`config.mk`:
```
export PLATFORM = ihp-sg13g2
export DESIGN_NAME = mem_loader
export DESIGN_NICKNAME = d
export VERILOG_FILES = /design/src/rtl/mem_loader_pkg.sv /design/src/rtl/mem_loader.sv
export SDC_FILE = /design/constraint.sdc
export NUM_CORES = 1
export LEC_CHECK = 0
export ABC_AREA = 0
export BUFFER_PORTS_ARGS = -buffer_cell sg13g2_buf_4
export CAP_MARGIN = 20
export CORE_UTILIZATION = 45
export CTS_CLUSTER_DIAMETER = 50
export CTS_CLUSTER_SIZE = 6
export DETAILED_ROUTE_END_ITERATION = 7
export PLACE_DENSITY = 0.62
export SYNTH_ARGS = -nofsm -noshare
export SYNTH_HDL_FRONTEND = slang
export SYNTH_SLANG_ARGS = --single-unit
```
`constraint.sdc`:
```
create_clock -name clk -period 1.4 [get_ports clk]
set_clock_uncertainty 0.05 [all_clocks]
set_input_delay 0.28 -clock clk [delete_from_list [all_inputs] [get_ports clk]]
set_output_delay 0.28 -clock clk [all_outputs]
set_load 0.005 [all_outputs]
```
`src/rtl/mem_loader_pkg.sv`:
```
// Shared types and constants for the mem_loader byte-stream memory writer.
// Frame layout: SYNC, ADDR_HI, ADDR_LO, LEN, data bytes, [CSUM when MEM_LOADER_CHECKSUM_EN].
package mem_loader_pkg;

  // Loader FSM states; CSUM is only visited when the checksum option is compiled in.
  typedef enum logic [2:0] {
    ST_IDLE = 3'd0,
    ST_AHI  = 3'd1,
    ST_ALO  = 3'd2,
    ST_LEN  = 3'd3,
    ST_DATA = 3'd4,
    ST_CSUM = 3'd5,
    ST_FIN  = 3'd6
  } state_e;

  // Default frame start byte.
  localparam logic [7:0] SYNC_BYTE = 8'hA5;

  // Width of the remaining-byte counter: it must hold 1..256.
  localparam int CNT_W = 9;

  // LEN field value 0 encodes the largest frame.
  localparam logic [CNT_W-1:0] LEN_ZERO_COUNT = 9'd256;

  // The header holds a 16-bit address; only the low ADDR_W bits are used.
  localparam int HDR_ADDR_W = 16;

  // Converts the LEN header byte into the number of data bytes to expect.
  function automatic logic [CNT_W-1:0] len_to_count(input logic [7:0] len);
    if (len == 8'h00) begin
      return LEN_ZERO_COUNT;
    end
    return {1'b0, len};
  endfunction

endpackage

```
`src/rtl/mem_loader.sv`:
```
// mem_loader: parses framed bytes from the host link and writes them into program memory,
// holding the CPU in reset while a frame is in flight.
// Optional feature macro: MEM_LOADER_CHECKSUM_EN adds a trailing CSUM byte; the 8-bit sum of
// ADDR_HI, ADDR_LO, LEN, data and CSUM must be zero for done, otherwise err pulses.
// Handshake: a byte transfers on a rising clk edge where in_valid && in_ready are both high;
// in_valid/in_data are held by the sender until that edge, in_ready never depends on in_valid.
// ADDR_W must be in 9..16 (the header carries a 16-bit address).
module mem_loader
  import mem_loader_pkg::*;
#(
  parameter int         ADDR_W = 15,
  parameter logic [7:0] SYNC   = SYNC_BYTE
) (
  input  logic              clk,
  input  logic              rst_n,
  input  logic [7:0]        in_data,
  input  logic              in_valid,
  output logic              in_ready,
  output logic              wr_en,
  output logic [ADDR_W-1:0] wr_addr,
  output logic [7:0]        wr_data,
  output logic              cpu_hold,
  output logic              done,
  output logic              err
);

  state_e                  state_q;
  logic [HDR_ADDR_W-1:0]   addr_q;
  logic [CNT_W-1:0]        cnt_q;
  logic                    wr_en_q;
  logic [ADDR_W-1:0]       wr_addr_q;
  logic [7:0]              wr_data_q;
  logic                    cpu_hold_q;
  logic                    done_q;
  logic                    accept;
  logic [HDR_ADDR_W-1:0]   addr_d;
  logic [CNT_W-1:0]        cnt_d;

`ifdef MEM_LOADER_CHECKSUM_EN
  logic [7:0] sum_q;
  logic [7:0] sum_d;
  logic       ok_q;
  logic       err_q;
`endif

  // Ready in every running state except the one-cycle FIN turnaround; low while reset is held.
  assign in_ready = rst_n && (state_q != ST_FIN);
  assign accept   = in_valid && in_ready;

  // Next address/count for a data byte; the address wraps in the low ADDR_W bits naturally.
  always_comb begin
    addr_d = addr_q + 16'd1;
    cnt_d  = cnt_q - 9'd1;
  end

`ifdef MEM_LOADER_CHECKSUM_EN
  // Running checksum including the byte currently on the bus.
  always_comb begin
    sum_d = sum_q + in_data;
  end
`endif

  // Frame parser FSM with all outputs registered.
  always_ff @(posedge clk) begin
    if (!rst_n) begin
      state_q    <= ST_IDLE;
      addr_q     <= '0;
      cnt_q      <= '0;
      wr_en_q    <= 1'b0;
      wr_addr_q  <= '0;
      wr_data_q  <= '0;
      cpu_hold_q <= 1'b0;
      done_q     <= 1'b0;
`ifdef MEM_LOADER_CHECKSUM_EN
      sum_q      <= '0;
      ok_q       <= 1'b0;
      err_q      <= 1'b0;
`endif
    end else begin
      wr_en_q <= 1'b0;
      done_q  <= 1'b0;
`ifdef MEM_LOADER_CHECKSUM_EN
      err_q   <= 1'b0;
`endif
      case (state_q)
        ST_IDLE: begin
          // Anything other than SYNC is line noise and is dropped.
          if (accept && in_data == SYNC) begin
            state_q    <= ST_AHI;
            cpu_hold_q <= 1'b1;
`ifdef MEM_LOADER_CHECKSUM_EN
            sum_q      <= '0;
`endif
          end
        end
        ST_AHI: begin
          if (accept) begin
            addr_q[15:8] <= in_data;
            state_q      <= ST_ALO;
`ifdef MEM_LOADER_CHECKSUM_EN
            sum_q        <= sum_d;
`endif
          end
        end
        ST_ALO: begin
          if (accept) begin
            addr_q[7:0] <= in_data;
            state_q     <= ST_LEN;
`ifdef MEM_LOADER_CHECKSUM_EN
            sum_q       <= sum_d;
`endif
          end
        end
        ST_LEN: begin
          if (accept) begin
            cnt_q   <= len_to_count(in_data);
            state_q <= ST_DATA;
`ifdef MEM_LOADER_CHECKSUM_EN
            sum_q   <= sum_d;
`endif
          end
        end
        ST_DATA: begin
          if (accept) begin
            wr_en_q   <= 1'b1;
            wr_addr_q <= addr_q[ADDR_W-1:0];
            wr_data_q <= in_data;
            addr_q    <= addr_d;
            cnt_q     <= cnt_d;
`ifdef MEM_LOADER_CHECKSUM_EN
            sum_q     <= sum_d;
            if (cnt_q == 9'd1) state_q <= ST_CSUM;
`else
            if (cnt_q == 9'd1) state_q <= ST_FIN;
`endif
          end
        end
        ST_CSUM: begin
`ifdef MEM_LOADER_CHECKSUM_EN
          if (accept) begin
            ok_q    <= (sum_d == 8'h00);
            state_q <= ST_FIN;
          end
`else
          state_q <= ST_FIN;
`endif
        end
        ST_FIN: begin
          cpu_hold_q <= 1'b0;
`ifdef MEM_LOADER_CHECKSUM_EN
          done_q     <= ok_q;
          err_q      <= !ok_q;
`else
          done_q     <= 1'b1;
`endif
          state_q    <= ST_IDLE;
        end
        default: begin
          state_q <= ST_IDLE;
        end
      endcase
    end
  end

  assign wr_en    = wr_en_q;
  assign wr_addr  = wr_addr_q;
  assign wr_data  = wr_data_q;
  assign cpu_hold = cpu_hold_q;
  assign done     = done_q;
`ifdef MEM_LOADER_CHECKSUM_EN
  assign err      = err_q;
`else
  assign err      = 1'b0;
`endif

endmodule

```
==> results.md <==
- Net Switching: 0.0004047 W
- Most frequent cells in the layout: o21ai_1, a21oi_1, dfrbpq_1, tiehi, nand2_1
- CTS Buf Count: 9
- Post-layout net count: 491
- Routed vias/inst: 5.894
- Die ar.: 20,840 µm²
- Placed Cells: 467
- Startpoint of the worst register-to-register path: addr_q[1]
- Worst min-delay path category: in2reg
- Lkg Pwr: 334.0 nW
- Fillers: 665
- CTS Buffer Depth: 2
- Antenna Nets Post-Route: 0
- DRT iter0 DRCs: 179
- DIE HEIGHT: 144.4 µm
- Clock Sinks: 53
- Crit Path Category: reg2reg
- Global placement routability congestion: 0.5242
- Post-Synthesis Cells: 359
- Yosys top cell by area: dfrbpq_1
- WL per Instance: 23.67 µm
- CP max FO: 7
- Largest net degree at the start of global routing: 9
- I/O Pins: 39
- Std cell rows: 28
- Hold Slack: 0.1518 ns
- CTS tree: built
- Mapped cell area: 5382 µm²
- # diodes: 0
- RSZ-0062 raised after global routing: false
- Power Internal: 0.002310 W
- Post-synthesis cell type count: 35
- CP arrival: 1.38 ns
- CP most frequent cell: nand4_1
- Max-fanout violation count: 0
- Via count: 2,835
- Outcome: finished clean
- WL Metal4: 389 µm
- Slowest CP cell: dfrbpq_1
- Most common cell after layout, fill and taps aside: o21ai_1
- Top post-synthesis cells by area: dfrbpq_1, o21ai_1, a21oi_1, nand2_1, nor3_1
- CP required: 1.48 ns
- Post-route insts no fill: 481
- Initial antenna violation count: 0
- Clock Latency Late Sink: 0.25 ns
- Setup slack after layout: 0.1064 ns
- Seq cells post-synth: 53
- Final hold violation count: 0
- Crit path from: addr_q[1]
- Reg2Reg Depth: 6
- Max-cap violations: 0
- Worst reg2reg endpoint: addr_q[14]
- Post-CTS Hold Fix Bufs: 0
- DRC viols: 0
- Dpl hpwl: 8.767 mm
- CP endpoint: addr_q[14]
- Layout area overhead: 22.29%
- Worst Tran Pin Value: 0.3161 ns
- CP Launch Type: register
- Peak VDD IR: 0.01014 V
- CP Cell Sequence: nand4_1 > buf_1 > nor4_2 > nand3_1 > or4_1 > nand4_1
- Die Width: 144.4 µm
- Dpl ws: 0.09022 ns
- PortBufs: 37
- Setup TNS: 0 ns
- Detailed Routing Iterations Pass 1: 4
- Highest routed layer: Metal4
- Sequential area share after synthesis: 0.4825
- Total wire length: 11.39 mm
- Metal2 WL: 5.699 mm
- Reg clk slew, reported paths: 0.06 ns
- Synth warn: 1
- Global-route wire length before repair: 18.25 mm
- Worst reg2reg setup slack: 0.11 ns
- Sw Share: 0.1491
- Vias in the first global route: 2,909
- Comb pwr share: 0.036
- CTS H-tree lvls: 3
- Slew headroom: 0.8739
- Metal3 wire length: 5.296 mm
- Pins Over Slew Limit: 0
- Core area: 11,530 µm²
- Grt ovf: 0
- # setup viols final: 0
- Fin crit share: 0.9240
- Syn avg cell area: 14.99 µm²
- Clock share of power: 0.214
- Synth top area share: 0.4825
- Fmax: 0.7730 GHz
- Final worst path period need: 1.294 ns
- Ratio of cells with drive above 1 in the final layout: 0.1268
- Endpoint type of the worst setup path: register
- Gr usage total: 0.07613
- Sequential power share: 0.750
- CP max stage delay: 0.25 ns
- Starting Density: 0.4666
- PD cells: 412.6 nW/µm²
- Hold_sp: in_data[4]
- Root buffer cell: buf_4
- Tap cells: 0
critical path: cells and delay by family, from the launching register on:
family	cells	cell delay [ns]
buf+inv	1	0.15
flops	1	0.25
simple gates	5	0.75
flip-flops by register name, summed over array words and instances, names as in the netlist:
signal and count:
state_q 3, wr_en 1, cnt_q 9, done 1
cpu_hold 1, addr_q 15, wr_addr 15, wr_data 8
cells in the mapped netlist:
library cell  count
nand2b_1          6
or3_1             4
a22oi_1           2
nand2_2           1
tielo             1
nand3b_1          2
nor2_1           16
or2_1             1
a221oi_1          1
dfrbpq_1         53
a21oi_2           1
a21oi_1          55
nand2_1          51
or2_2             1
nor4_1            7
nor2_2            2
buf_4             2
a21o_1            2
buf_1            15
nor3_2            1
or4_1             5
nor4_2            1
o21ai_1          63
nor3_1           14
tiehi             1
nand3_1          11
buf_8             1
and4_1            1
inv_1             7
and2_1            9
nand4_1           4
xnor2_1           2
mux2_1            3
nor2b_1           3
buf_2            10
cell type report:
type / count / area, µm² / area share
sequential: 53 / 2596 / 0.3945
multi-input combinational: 269 / 2480 / 0.3769
timing repair buffer: 86 / 927.2 / 0.1409
tie: 54 / 391.9 / 0.05955
clock buffer: 9 / 130.6 / 0.01985
inverter: 7 / 38.10 / 0.005790
clock inverter: 3 / 16.33 / 0.002481
per-stage QoR:
| step | power, W | utilization | cell area, µm² |
|---|---|---|---|
| 2_1_floorplan | 0.002119 | - | 5759 |
| 3_3_place_gp | 0.002162 | 0.5565 | 6418 |
| 3_5_place_dp | 0.002163 | 0.5565 | 6418 |
| 4_1_cts | 0.002735 | 0.5692 | 6565 |
| 5_1_grt | 0.002793 | 0.5706 | 6581 |
| 6_report | 0.002715 | 0.5706 | 6581 |
power groups by stage:
stage               combinational [W]  clock, W  sequential, W
global placement            0.0000932         0        0.00207
CTS                         0.0000942  0.000605        0.00204
detailed placement          0.0000939         0        0.00207
global route                 0.000108  0.000651        0.00203
finish                      0.0000968  0.000581        0.00204
floorplan                   0.0000498         0        0.00207
layer usage:
metal   GRT usage  up-vias
Metal2     0.1911     1277
Metal1          -     1491
Metal4          0        0
Metal5          0        -
Metal3     0.1218       67
what timing repair did:
item / in CTS / in global routing
gates resized for setup: 0 / 1
setup buffers: 0 / 2
endpoints found under the setup margin: 0 / 2
endpoints found under the hold margin: 0 / 0
cell families after synthesis:
family | share of synthesized area
simple gates | 0.2323
compound gates | 0.2131
flops | 0.4825
buf+inv | 0.05395
mux | 0.01011
xor+xnor | 0.005395
other cells | 0.002697
worst min path at each step:
stage | slack (ns) | cells after the start | to
finish | 0.15 | 3 | wr_data[4]
floorplan | 0.22 | 2 | cnt_q[5]
global route | 0.14 | 3 | wr_data[4]
global placement | 0.24 | 2 | cnt_q[5]
CTS | 0.15 | 3 | wr_data[4]
detailed placement | 0.25 | 2 | cnt_q[5]
Note: power is estimated with default switching activity, not from simulation.
